[src/rtl/uart_arb_pkg.sv]
// Shared constants and types for the dual-lane UART arbiter: IO word decode bits,
// status bit positions, the emitter FSM states and the IO read mux.
package uart_arb_pkg;

    localparam int IO_UART_DAT = 1;
    localparam int IO_UART_CTL = 2;
    localparam int IO_HALT     = 3;
    localparam int IO_STATS    = 4;

    localparam int ST_FULL  = 9;
    localparam int ST_OVF   = 1;
    localparam int ST_EMPTY = 0;

    typedef enum logic [1:0] {
        IDLE = 2'd0,
        SEND = 2'd1,
        HOLD = 2'd2,
        WAIT = 2'd3
    } arb_state_e;

    function automatic logic [31:0] status_word(input logic full,
                                                input logic ovf,
                                                input logic empty);
        logic [31:0] w;
        w           = '0;
        w[ST_FULL]  = full;
        w[ST_OVF]   = ovf;
        w[ST_EMPTY] = empty;
        return w;
    endfunction

    // One-hot word decode: each selected word ORs its value onto the bus.
    function automatic logic [31:0] io_read(input logic [13:0] word,
                                            input logic [31:0] status,
                                            input logic [31:0] stats);
        logic [31:0] r;
        r = '0;
        if (word[IO_UART_CTL]) r = r | status;
        if (word[IO_STATS])    r = r | stats;
        return r;
    endfunction

endpackage

[src/rtl/uart_arb_fifo.sv]
// Two-write / one-read character FIFO. Lane A is always written ahead of lane B;
// when only one slot is free, A wins and B is refused (acc_b low).
module uart_arb_fifo
    import uart_arb_pkg::*;
#(
    parameter int DEPTH = 8,
    localparam int PW   = $clog2(DEPTH),
    localparam int CW   = PW + 1
) (
    input  logic          clk,
    input  logic          reset,
    input  logic          push_a,
    input  logic [7:0]    data_a,
    input  logic          push_b,
    input  logic [7:0]    data_b,
    input  logic          pop,
    output logic [7:0]    head,
    output logic [CW-1:0] count,
    output logic          full,
    output logic          empty,
    output logic          acc_a,
    output logic          acc_b
);

    logic [7:0]    mem_q [DEPTH];
    logic [PW-1:0] wr_ptr_q, wr_ptr_d, rd_ptr_q, rd_ptr_d, wr_b_ptr;
    logic [CW-1:0] count_q, count_d, free;
    logic          pop_ok;

    assign pop_ok = pop & ~empty;
    // A same-cycle pop frees the head slot, so a full FIFO can still take one push.
    assign free   = CW'(DEPTH) - count_q + CW'(pop_ok);
    assign acc_a  = push_a & (free != '0);
    assign acc_b  = push_b & (free > CW'(acc_a));

    assign wr_b_ptr = wr_ptr_q + PW'(acc_a);
    assign wr_ptr_d = wr_ptr_q + PW'(acc_a) + PW'(acc_b);
    assign rd_ptr_d = rd_ptr_q + PW'(pop_ok);
    assign count_d  = count_q + CW'(acc_a) + CW'(acc_b) - CW'(pop_ok);

    assign head  = mem_q[rd_ptr_q];
    assign count = count_q;
    assign full  = (count_q == CW'(DEPTH));
    assign empty = (count_q == '0);

    always_ff @(posedge clk) begin
        if (acc_a) mem_q[wr_ptr_q] <= data_a;
        if (acc_b) mem_q[wr_b_ptr] <= data_b;
    end

    always_ff @(posedge clk or posedge reset) begin
        if (reset) begin
            wr_ptr_q <= '0;
            rd_ptr_q <= '0;
            count_q  <= '0;
        end else begin
            wr_ptr_q <= wr_ptr_d;
            rd_ptr_q <= rd_ptr_d;
            count_q  <= count_d;
        end
    end

endmodule

[src/rtl/dual_io_uart_arbiter.sv]
// Shares one UART emitter and the halt mailbox between IO lanes A and B.
// Define UART_ARB_STATS_EN to add a sent-character counter readable at word[4].
module dual_io_uart_arbiter
    import uart_arb_pkg::*;
#(
    parameter int DEPTH   = 8,
    parameter int HOLDOFF = 2
) (
    input  logic        clk,
    input  logic        reset,
    input  logic        a_io_wr,
    input  logic [31:0] a_io_addr,
    input  logic [31:0] a_io_wdata,
    output logic [31:0] a_io_rdata,
    input  logic        b_io_wr,
    input  logic [31:0] b_io_addr,
    input  logic [31:0] b_io_wdata,
    output logic [31:0] b_io_rdata,
    output logic        uart_valid,
    output logic [7:0]  uart_data,
    input  logic        uart_ready,
    output logic        halt,
    output logic [7:0]  leds
);

    localparam int HW = (HOLDOFF > 1) ? $clog2(HOLDOFF) : 1;
    localparam int CW = $clog2(DEPTH) + 1;

    arb_state_e    state_q, state_d;
    logic [HW-1:0] hold_q, hold_d;
    logic [13:0]   a_word, b_word;
    logic          a_push, b_push, halt_wr, acc_a, acc_b;
    logic          fifo_full, fifo_empty, pop;
    logic [7:0]    head;
    logic [CW-1:0] fifo_count;
    logic          ovf_q, ovf_d, halt_pend_q, halt_pend_d, halt_q, halt_d;
    logic [7:0]    leds_q, leds_d;
    logic [31:0]   status, stats_val;

    assign a_word  = a_io_addr[15:2];
    assign b_word  = b_io_addr[15:2];
    assign a_push  = a_io_wr & a_word[IO_UART_DAT];
    assign b_push  = b_io_wr & b_word[IO_UART_DAT];
    assign halt_wr = (a_io_wr & a_word[IO_HALT]) | (b_io_wr & b_word[IO_HALT]);

    uart_arb_fifo #(.DEPTH(DEPTH)) u_fifo (
        .clk    (clk),
        .reset  (reset),
        .push_a (a_push),
        .data_a (a_io_wdata[7:0]),
        .push_b (b_push),
        .data_b (b_io_wdata[7:0]),
        .pop    (pop),
        .head   (head),
        .count  (fifo_count),
        .full   (fifo_full),
        .empty  (fifo_empty),
        .acc_a  (acc_a),
        .acc_b  (acc_b)
    );

    always_comb begin
        state_d    = state_q;
        hold_d     = hold_q;
        uart_valid = 1'b0;
        uart_data  = 8'h00;
        pop        = 1'b0;
        case (state_q)
            IDLE: if (!fifo_empty && uart_ready) state_d = SEND;
            SEND: begin
                uart_valid = 1'b1;
                uart_data  = head;
                pop        = 1'b1;
                hold_d     = HW'(HOLDOFF - 1);
                state_d    = HOLD;
            end
            HOLD: begin
                if (hold_q == '0) state_d = WAIT;
                else              hold_d  = hold_q - 1'b1;
            end
            WAIT:    if (uart_ready) state_d = IDLE;
            default: state_d = IDLE;
        endcase
    end

    always_comb begin
        ovf_d       = ovf_q | (a_push & ~acc_a) | (b_push & ~acc_b);
        halt_pend_d = halt_pend_q | halt_wr;
        // A push in the deciding cycle must drain first, so it blocks halt.
        halt_d      = halt_q | (halt_pend_q & fifo_empty & (state_q == IDLE) &
                                uart_ready & ~a_push & ~b_push);
        leds_d      = leds_q;
        if (acc_b)      leds_d = b_io_wdata[7:0];
        else if (acc_a) leds_d = a_io_wdata[7:0];
    end

    always_ff @(posedge clk or posedge reset) begin
        if (reset) begin
            state_q     <= IDLE;
            hold_q      <= '0;
            ovf_q       <= 1'b0;
            halt_pend_q <= 1'b0;
            halt_q      <= 1'b0;
            leds_q      <= 8'h00;
        end else begin
            state_q     <= state_d;
            hold_q      <= hold_d;
            ovf_q       <= ovf_d;
            halt_pend_q <= halt_pend_d;
            halt_q      <= halt_d;
            leds_q      <= leds_d;
        end
    end

`ifdef UART_ARB_STATS_EN
    logic [31:0] stats_q, stats_d;

    assign stats_d = (state_q == SEND) ? stats_q + 32'd1 : stats_q;

    always_ff @(posedge clk or posedge reset) begin
        if (reset) stats_q <= '0;
        else       stats_q <= stats_d;
    end

    assign stats_val = stats_q;
`else
    assign stats_val = '0;
`endif

    assign status     = status_word(fifo_full, ovf_q, fifo_empty);
    assign a_io_rdata = io_read(a_word, status, stats_val);
    assign b_io_rdata = io_read(b_word, status, stats_val);
    assign halt       = halt_q;
    assign leds       = leds_q;

endmodule

[config.mk]
export PLATFORM = ihp-sg13g2
export DESIGN_NAME = dual_io_uart_arbiter
export DESIGN_NICKNAME = d
export VERILOG_FILES = /design/src/rtl/uart_arb_pkg.sv /design/src/rtl/uart_arb_fifo.sv /design/src/rtl/dual_io_uart_arbiter.sv
export SDC_FILE = /design/constraint.sdc
export NUM_CORES = 1
export LEC_CHECK = 0
export BUFFER_PORTS_ARGS = -buffer_cell sg13g2_buf_2
export CAP_MARGIN = 10
export CORE_MARGIN = 30
export CORE_UTILIZATION = 47
export CTS_CLUSTER_SIZE = 7
export DETAILED_ROUTE_END_ITERATION = 8
export GPL_TIMING_DRIVEN = 1
export PLACE_DENSITY_LB_ADDON = 0.15
export SYNTH_ARGS = -nofsm -noshare
export SYNTH_HDL_FRONTEND = slang
export SYNTH_SLANG_ARGS = --single-unit
[constraint.sdc]
create_clock -name clk -period 1.4 [get_ports clk]
set_input_delay 0.28 -clock clk [delete_from_list [all_inputs] [get_ports clk]]
set_output_delay 0.28 -clock clk [all_outputs]
set_load 0.01 [all_outputs]
==> results of run 1 <==
==> power by group <==
| group | switching (mW) | total, mW | internal [mW] |
|---|---|---|---|
| logic | 1.98 | 4.15 | 2.17 |
| clock network | 0.825 | 2.55 | 1.73 |
| registers | 0.431 | 5.40 | 4.97 |
==> cell usage in the layout (no fill, tap or decap), types with 4 or more instances in the layout <==
master,instances
buf_16,18
buf_2,73
tielo,58
dfrbpq_2,4
tiehi,64
mux2_1,36
nor2_2,5
a21oi_1,15
a22oi_1,34
inv_1,39
a21oi_2,6
nor4_2,6
nor2_1,6
or2_1,6
a21o_1,26
nor3_2,5
buf_1,75
nand2_1,68
nand3_1,8
mux4_1,16
o21ai_1,57
xnor2_1,10
nand2b_1,12
buf_8,21
dfrbpq_1,84
and2_1,10
nand2_2,20
buf_4,13
==> sequential cells by signal (all words and copies together) (netlist names), 2 cells and up <==
register / flops
u_fifo.mem_q: 64
leds: 8
u_fifo.count: 4
u_fifo.rd_ptr_q: 3
u_fifo.wr_ptr_q: 3
state_q: 2
==> kinds of logic (layout without fill, tap and decap cells) <==
kind of cell	count (synthesis)	in the layout	share of synthesized area, %
AO/OA/AOI/OAI	141	141	15.31
XOR/XNOR	12	12	1.813
buffers and inverters	138	240	10.45
flip-flops	88	88	44.88
multiplexers	52	52	13.15
other	2	122	0.1511
AND/OR/NAND/NOR	158	158	14.26
==> worst paths after layout <==
path,depth (start not counted),startpoint,endpoint,slack (ps)
worst min-delay path,3,uart_ready,state_q[0]$_DFFE_PP0P_,170
worst max-delay path,10,state_q[1]$_DFFE_PP0P_,u_fifo.mem_q[2][0]$_DFFE_PP_,-130
max in group asynchronous,3,reset,leds[3]$_DFFE_PP0P_,790
worst min register to register,1,halt_pend_q$_DFF_PP0_,halt_pend_q$_DFF_PP0_,290
worst max register to register,10,state_q[1]$_DFFE_PP0P_,u_fifo.mem_q[2][0]$_DFFE_PP_,-130
min in group asynchronous,2,reset,u_fifo.count[2]$_DFF_PP0_,290
==> per-stage QoR <==
step,hold slack (ps),cell area [sq um],worst slack (ps),power (mW),utilization (%)
2_1_floorplan,263.0,10520,-18.66,7.912,-
3_3_place_gp,270.0,11150,-87.07,9.041,55.92
3_5_place_dp,280.7,11150,-102.8,9.143,55.92
4_1_cts,151.9,12290,-88.96,11.95,61.63
5_1_grt,157.0,12540,-239.1,12.65,62.92
6_report,171.5,12540,-134.8,12.10,62.92
==> metal layers <==
metal	track usage (%)	wire length [um]	vias up
Metal1	-	-	2365
Metal2	19.71	13280	2217
Metal3	12.03	10210	132
Metal4	0.2848	928	4
Metal5	0	60	-
==> worst min-delay path, delay by kind of cell <==
kind,cells,cell delay [ps]
buffers and inverters,1,70
AO/OA/AOI/OAI,1,50
AND/OR/NAND/NOR,1,30
==> area by class of cell <==
type / instances / area [sq um]
Timing Repair Buffer: 183 / 1958
Inverter: 32 / 179.6
Sequential cell: 88 / 4318
Fill cell: 1006 / 7394
Tie cell: 122 / 885.4
Clock inverter: 8 / 43.55
Multi-Input combinational cell: 363 / 4411
Clock buffer: 17 / 749.3
==> timing repair <==
action / 4_1_cts / 5_1_grt
endpoints found under the hold margin: 0 / 0
hold buffers: 0 / 0
resized for setup: 50 / 28
setup endpoints to repair: 79 / 91
setup buffers: 14 / 13
pin swaps: 37 / 29
==> impl_metrics.toml, run 1 <==
[cts]
htreeDepth = 4
path_clk_slew_ps = 30
cts_inserted_buffers = 17
cts_tree = "done"
clockRootBuffer = "buf_8"
cts.sinks = 88
insertion_delay_ps = 300
cts_buffer_depth = 2

[logic_synthesis]
synthFlopType = "dfrbpq_1"
synthDistinctLibCells = 36
synth_top_area_cell = "dfrbpq_1"
yosys-top-cells-area = "dfrbpq_1 (45%), buf_1 (6.8%), mux2_1 (6.8%)"
synth.avg_cell_area_sq_um = 16.26
yosysTopAreaCellShare_pct = 44.88
synth_area_sq_um = 9607
synth_cells = 591
synth.yosys.warnings = 1
ys_seq_area_share_pct = 44.88
yosysMostFrequentCell = "buf_1"
synth-seq-cells = 88
synthTopCellsByCount = "buf_1 (90), dfrbpq_1 (88), nand2_1 (88), o21ai_1 (57), mux2_1 (36)"

[routing]
wl_per_cell_um = 30.10
drc = 0
antenna_left = 0
vias = 4718
routed_wl_um = 24470
via_per_inst = 5.803
first_pass_iters = 5
drt_iter0_drc = 297

[floorplanning]
initial_core_util_pct = 48.18
tapCellCount = 0
die_h_um = 203.0
dieArea_sq_um = 41200
chipWidth_um = 203.0
pin_count = 215
core-area_sq_um = 19940
num_rows = 37

[timing]
fin_crit_sh_pct = 109.6
layout_min_cycle_time_ps = 1535
drv_fanout = 1
report.final.slew_viol_count = 0
hold_viol = 0
fin_setup_tns_ps = -6476
fmax_mhz = 651.6
rsz0062_at_grt = "yes"
skew_ps = 3.498
setup_ws_ps = -134.8
relSlewSlack_pct = 89.83
tightest_slew_ps = 254.9
final-setup-viol-count = 74

[cells_and_area]
area_growth_syn_to_layout_pct = 30.58
antennaDiodeCount = 0
layout.cells.non_filler = 813
final_nets = 940
layout-drive-gt1-share_pct = 21.65

[outcome]
outcome = "complete, but fails checks"
violations = "max-fanout violations, negative setup slack"

[worst_setup_path]
path_class = "flop to flop"
crit_path_top_delay_cell = "dfrbpq_2"
critical_path_buf_inv_count = 4
cpMostUsedCell = "buf_8"
critPathTopFamily = "buffers and inverters"
start_kind = "flop"
arrival_ps = 1720
cp.required_ps = 1580
cp_max_fo = 8
endpoint_kind = "flop"
critical_path.cell_chain = "nand2b_2 > inv_4 > xnor2_1 > o21ai_1 > buf_8 > nor4_2 > buf_1 > a21oi_2 > buf_8 > a21o_1"
max_stage_delay_ps = 180

[global_route]
grt_pass1_vias = 4913
antenna_found_initial = 0
grt_max_degree = 17
gr-total-overflow = 0
grt_pass1_wl_um = 35990
track_usage_pct = 7.791

[power]
p_per_area_nw_per_um2 = 964.9
p_leak_nw = 550.0
irDropWorstVdd_mv = 13.08

[placement]
placed_cells = 764
portBuffers = 50
gp_congestion = 0.5619
dp_hpwl_um = 18620

[run]
max-cap-violations = 0

[min_path]
min_path_type = "input port to flop"
No activity file was read; power rests on OpenSTA's default activity.
==> run 2: changes to the inputs <==
- CORE_UTILIZATION: 47 -> 56
- CTS_BUF_LIST: default -> sg13g2_buf_16
- clock period: 1.4 -> 1.84 ns (I/O delays scaled with it)
==> run 2 against run 1 <==
Net effect:
- the flow finishes with violations (max-fanout violations)
- clock power shrank 24%
- setup slack gained 230 ps
- global-route usage grew 0.41 points
- maximum frequency shrank 12%
- largest cell class is now registers
- highest routed layer is now Metal4
==> impl_metrics.toml, run 2 (synthesized netlist as in run 1, its figures left out) <==
[outcome]
outcome = "complete, but fails checks"
violations = "max-fanout violations"

[cells_and_area]
layout.cells.non_filler = 736
largest_register_ffs = 64
final_nets = 863
antennaDiodeCount = 0
largest-register = "u_fifo.mem_q"
n_fill_cell = 787
mostFrequentLayoutCells = "nand2_1 (88), dfrbpq_1 (88), tiehi (64), tielo (58), o21ai_1 (57)"
layout-drive-gt1-share_pct = 12.09
register_area_sq_um = 4311
multi_input_area_sq_um = 4280
area_growth_syn_to_layout_pct = 18.11
final_util_pct = 67.63

[worst_setup_path]
reg2reg_setup_slack_ps = 90
max_stage_delay_ps = 250
arrival_ps = 1840
crit_path_top_delay_cell = "buf_1"
endpoint_kind = "flop"
r2r_end = "leds[1]$_DFFE_PP0P_"
r2r-start = "state_q[1]$_DFFE_PP0P_"
critPathTopFamily = "buffers and inverters"
cp_max_fo = 7
worstRegToRegCells = 8
path_class = "flop to flop"
cp.required_ps = 1940
critical_path.cell_chain = "nand2b_2 > inv_4 > xnor2_1 > nand2b_1 > a22oi_1 > buf_1 > buf_1 > mux2_1"
critical_path_buf_inv_count = 3
cpMostUsedCell = "buf_1"
start_kind = "flop"

[min_path]
hold_path_startpoint = "halt_pend_q$_DFF_PP0_"
min_path_type = "flop to flop"
holdPathStages = 1
holdPathEnd = "halt_pend_q$_DFF_PP0_"

[cts]
insertion_delay_ps = 220
cts.sinks = 88
htreeDepth = 4
clockRootBuffer = "buf_16"
path_clk_slew_ps = 20
cts_buffer_depth = 2
cts_tree = "done"
cts_inserted_buffers = 17
cts_hold_buf = 0

[power]
irDropWorstVdd_mv = 9.844
p_per_area_nw_per_um2 = 761.0
p_leak_nw = 413.8
total_power_mw = 8.635

[routing]
first_pass_iters = 5
antenna_left = 0
drc = 0
dr_wl_metal4_um = 826
drt_iter0_drc = 239
via_per_inst = 6.061
wl_metal2_um = 11790
wl_per_cell_um = 30.08
wl_metal3_um = 9529
vias = 4461
routed_wl_um = 22140

[timing]
drv_fanout = 1
report.final.slew_viol_count = 0
relSlewSlack_pct = 86.59
holdWs_ps = 279.3
fin_setup_tns_ps = 0
fin_crit_sh_pct = 94.87
skew_ps = 4.716
fmax_mhz = 572.8
rsz0062_at_grt = "no"
hold_viol = 0
final-setup-viol-count = 0
tightest_slew_ps = 336.3
layout_min_cycle_time_ps = 1746

[floorplanning]
pin_count = 215
tapCellCount = 0
core-area_sq_um = 16780
die_h_um = 191.0
chipWidth_um = 191.0
num_rows = 34
dieArea_sq_um = 36470
initial_core_util_pct = 57.26

[placement]
dp_hpwl_um = 17260
gp_congestion = 0.5285
portBuffers = 50
placed_cells = 710

[global_route]
grt_pass1_wl_um = 33030
gr-total-overflow = 0
grt_pass1_vias = 4561
track_usage_pct = 8.200
antenna_found_initial = 0
grt_max_degree = 17

[run]
max-cap-violations = 0
run 2: cell types whose count changed in the layout (fill, tap and decap cells not counted), moves of 12 or more:
cell | before | now
buf_1 | 75 | 50
buf_2 | 73 | 55
buf_4 | 13 | 1
buf_8 | 21 | 0
nand2_1 | 68 | 88
nand2_2 | 20 | 0
run 2: worst max-delay path by stage:
| stage | end | slack, ps | start | cells past startpoint |
|---|---|---|---|---|
| after global routing | u_fifo.mem_q[0][7]$_DFFE_PP_ | 1 | state_q[1]$_DFFE_PP0P_ | 9 |
| after floorplan | uart_data[6] | 230 | u_fifo.rd_ptr_q[2]$_DFF_PP0_ | 5 |
| after detailed placement | u_fifo.mem_q[7][6]$_DFFE_PP_ | 70 | a_io_wr | 9 |
| final | leds[1]$_DFFE_PP0P_ | 90 | state_q[1]$_DFFE_PP0P_ | 8 |
| after CTS | u_fifo.wr_ptr_q[2]$_DFF_PP0_ | 110 | state_q[1]$_DFFE_PP0P_ | 9 |
| after global placement | u_fifo.mem_q[7][2]$_DFFE_PP_ | 70 | a_io_wr | 9 |
run 2: per-stage QoR:
step	instance area (sq um)	setup slack [ps]
finish	11350	94.31
floorplan	10480	234.6
CTS	11330	113.3
global route	11350	1.284
detailed placement	10520	71.44
global placement	10520	72.33
run 2: repair_timing:
action / 4_1_cts / 5_1_grt
hold endpoints to repair: 0 / 0
endpoints found under the setup margin: 0 / 11
resized for setup: 0 / 2
setup buffers: 0 / 1
run 2: area by class of cell:
class	instances	area share, %
multi-input combinational	363	37.72
inverter	32	1.583
tie	122	7.803
clock inverter	8	0.3838
timing repair buffer	106	7.723
sequential	88	37.99
clock buffer	17	6.796
run 2: power breakdown:
group	internal (mW)	switching (mW)	total [mW]
logic	1.26	1.28	2.53
clock network	1.34	0.605	1.95
registers	3.78	0.371	4.15
total	6.38	2.26	8.63
run 2: worst reg2reg max path: stages, from the launching register on:
cell and delay [ps]:
dfrbpq_1 200, nand2b_2 200, inv_4 70, xnor2_1 140
nand2b_1 190, a22oi_1 150, buf_1 250, buf_1 230
mux2_1 200
run 2: layer usage:
metal	GRT usage [%]	part of all wire (%)	vias to the layer above
Metal2	21.17	53	2111
Metal3	12.49	43	133
Metal5	0	0	-
Metal4	0.07333	3.7	0
Metal1	-	-	2217
==> run 3: changes to the inputs <==
- CORE_UTILIZATION: 56 -> 30
==> run 3 against run 2 <==
Net effect:
- the flow still finishes with violations (max-fanout violations)
- global-route usage decreased by 2.6 points
- sequential share of layout area is 0.38 points lower
- total power grew 0.95%
- largest cell class unchanged
==> impl_metrics.toml, run 3 (synthesized netlist as in run 1, its figures left out) <==
[routing]
routed_wl_um = 23980
wl_metal3_um = 10840
dr_wl_metal4_um = 730
wl_per_cell_um = 32.14
topRoutingLayerUsed = "Metal5"
first_pass_iters = 4
drc = 0
wl_metal2_um = 12400
via_per_inst = 5.827
drt_iter0_drc = 231
vias = 4347
antenna_left = 0

[cts]
cts.sinks = 88
cts_inserted_buffers = 17
cts_hold_buf = 0
path_clk_slew_ps = 20
insertion_delay_ps = 220
htreeDepth = 4
cts_buffer_depth = 2
cts_tree = "done"
clockRootBuffer = "buf_16"

[timing]
final-setup-viol-count = 0
skew_ps = 5.945
hold_viol = 0
tightest_slew_ps = 293.6
report.final.slew_viol_count = 0
relSlewSlack_pct = 88.29
holdWs_ps = 279.6
rsz0062_at_grt = "no"
layout_min_cycle_time_ps = 1694
fmax_mhz = 590.5
fin_crit_sh_pct = 92.04
fin_setup_tns_ps = 0
drv_fanout = 1

[power]
clkPwrFrac_pct = 22.5
p_sw_mw = 2.300
p_leak_nw = 1317
switching_share_pct = 26.38
combPwrFrac_pct = 30.0
p_seq_share_pct = 47.5
intPower_mw = 6.416
p_per_area_nw_per_um2 = 760.4
irDropWorstVdd_mv = 20.63

[worst_setup_path]
critical_path_buf_inv_count = 1
max_stage_delay_ps = 270
r2r-start = "state_q[1]$_DFFE_PP0P_"
reg2reg_setup_slack_ps = 150
endpoint_kind = "flop"
critPathTopFamily = "simple AND/OR/NAND/NOR gates"
crit_path_top_delay_cell = "or2_1"
path_class = "flop to flop"
arrival_ps = 1780
r2r_end = "u_fifo.mem_q[4][2]$_DFFE_PP_"
cp.required_ps = 1930
cp_max_fo = 8
start_kind = "flop"
critical_path.cell_chain = "nand2b_2 > buf_4 > and4_1 > a21oi_2 > nand4_1 > a221oi_1 > or2_1 > o21ai_1"
worstRegToRegCells = 8

[floorplanning]
dieArea_sq_um = 57100
chipWidth_um = 239.0
die_h_um = 239.0
core-area_sq_um = 31720
pin_count = 215
tapCellCount = 0
num_rows = 47
initial_core_util_pct = 30.28

[outcome]
outcome = "complete, but fails checks"
violations = "max-fanout violations"

[cells_and_area]
mostFrequentLayoutCells = "nand2_1 (88), dfrbpq_1 (88), tiehi (64), buf_2 (63), tielo (58)"
n_fill_cell = 2066
largest_register_ffs = 64
stdcell_area_sq_um = 11460
final_nets = 873
final_util_pct = 36.14
largest-register = "u_fifo.mem_q"
area_growth_syn_to_layout_pct = 19.32
register_area_sq_um = 4311
antennaDiodeCount = 0
layout-drive-gt1-share_pct = 13.27
multi_input_area_sq_um = 4278

[placement]
dp_hpwl_um = 18290
dpl_cell_area_sq_um = 10550
gp_congestion = 0.5331
portBuffers = 50

[min_path]
holdPathEnd = "halt$_DFF_PP0_"
min_path_type = "flop to flop"
holdPathStages = 2
hold_path_startpoint = "halt$_DFF_PP0_"

[global_route]
grt_pass1_vias = 4611
track_usage_pct = 5.576
gr-total-overflow = 0
grt_max_degree = 17
grt_pass1_wl_um = 34900
antenna_found_initial = 0

[run]
max-cap-violations = 0
[run 3: worst max-delay path by stage]
stage	start	end	slack, ps	cells past startpoint
2_1_floorplan	u_fifo.rd_ptr_q[2]$_DFF_PP0_	uart_data[6]	230	5
3_3_place_gp	a_io_wr	u_fifo.mem_q[4][0]$_DFFE_PP_	100	8
3_5_place_dp	state_q[1]$_DFFE_PP0P_	u_fifo.mem_q[6][6]$_DFFE_PP_	80	8
4_1_cts	state_q[1]$_DFFE_PP0P_	u_fifo.mem_q[6][6]$_DFFE_PP_	50	8
5_1_grt	state_q[1]$_DFFE_PP0P_	u_fifo.mem_q[3][1]$_DFFE_PP_	10	9
6_report	state_q[1]$_DFFE_PP0P_	u_fifo.mem_q[4][2]$_DFFE_PP_	150	8
[run 3: stage by stage]
stage / total power [mW] / setup WS, ps / instances
2_1_floorplan: 6.004 / 234.6 / 711
3_3_place_gp: 6.688 / 103.2 / 712
3_5_place_dp: 6.722 / 83.88 / 712
4_1_cts: 8.730 / 53.80 / 737
5_1_grt: 9.165 / 12.40 / 746
6_report: 8.717 / 146.4 / 746
[run 3: repair_timing]
action	in CTS	in global routing
resized for setup	0	2
setup buffers	0	9
hold endpoints to repair	0	0
endpoints found under the setup margin	0	57
[run 3: cell type report]
cell class              instances  share of cell area [%]
multi-input cells             363                   37.32
clock inverters                 8                  0.3799
flip-flops and latches         88                   37.61
clock buffers                  17                   6.727
repair buffers                116                   8.674
tie cells                     122                   7.724
inverters                      32                   1.567
[run 3: worst register-to-register path, delay by kind of cell, from the launching register on]
family	cells	stage delay [ps]
and+or+nand+nor	4	750
AOI/OAI and AO/OA	3	490
DFF	1	200
buffers and inverters	1	110
[run 3: layer usage]
metal	GRT usage (%)	up-vias
Metal5	0	-
Metal4	0.05277	2
Metal3	9.214	85
Metal2	13.48	2029
Metal1	-	2231
[run 3: power by group through the flow]
stage | Sequential, mW | Combinational, mW | Clock, mW
2_1_floorplan | 3.98 | 2.03 | 0
3_3_place_gp | 4.15 | 2.54 | 0
3_5_place_dp | 4.17 | 2.55 | 0
4_1_cts | 4.15 | 2.58 | 2.00
5_1_grt | 4.22 | 2.87 | 2.08
6_report | 4.14 | 2.62 | 1.96
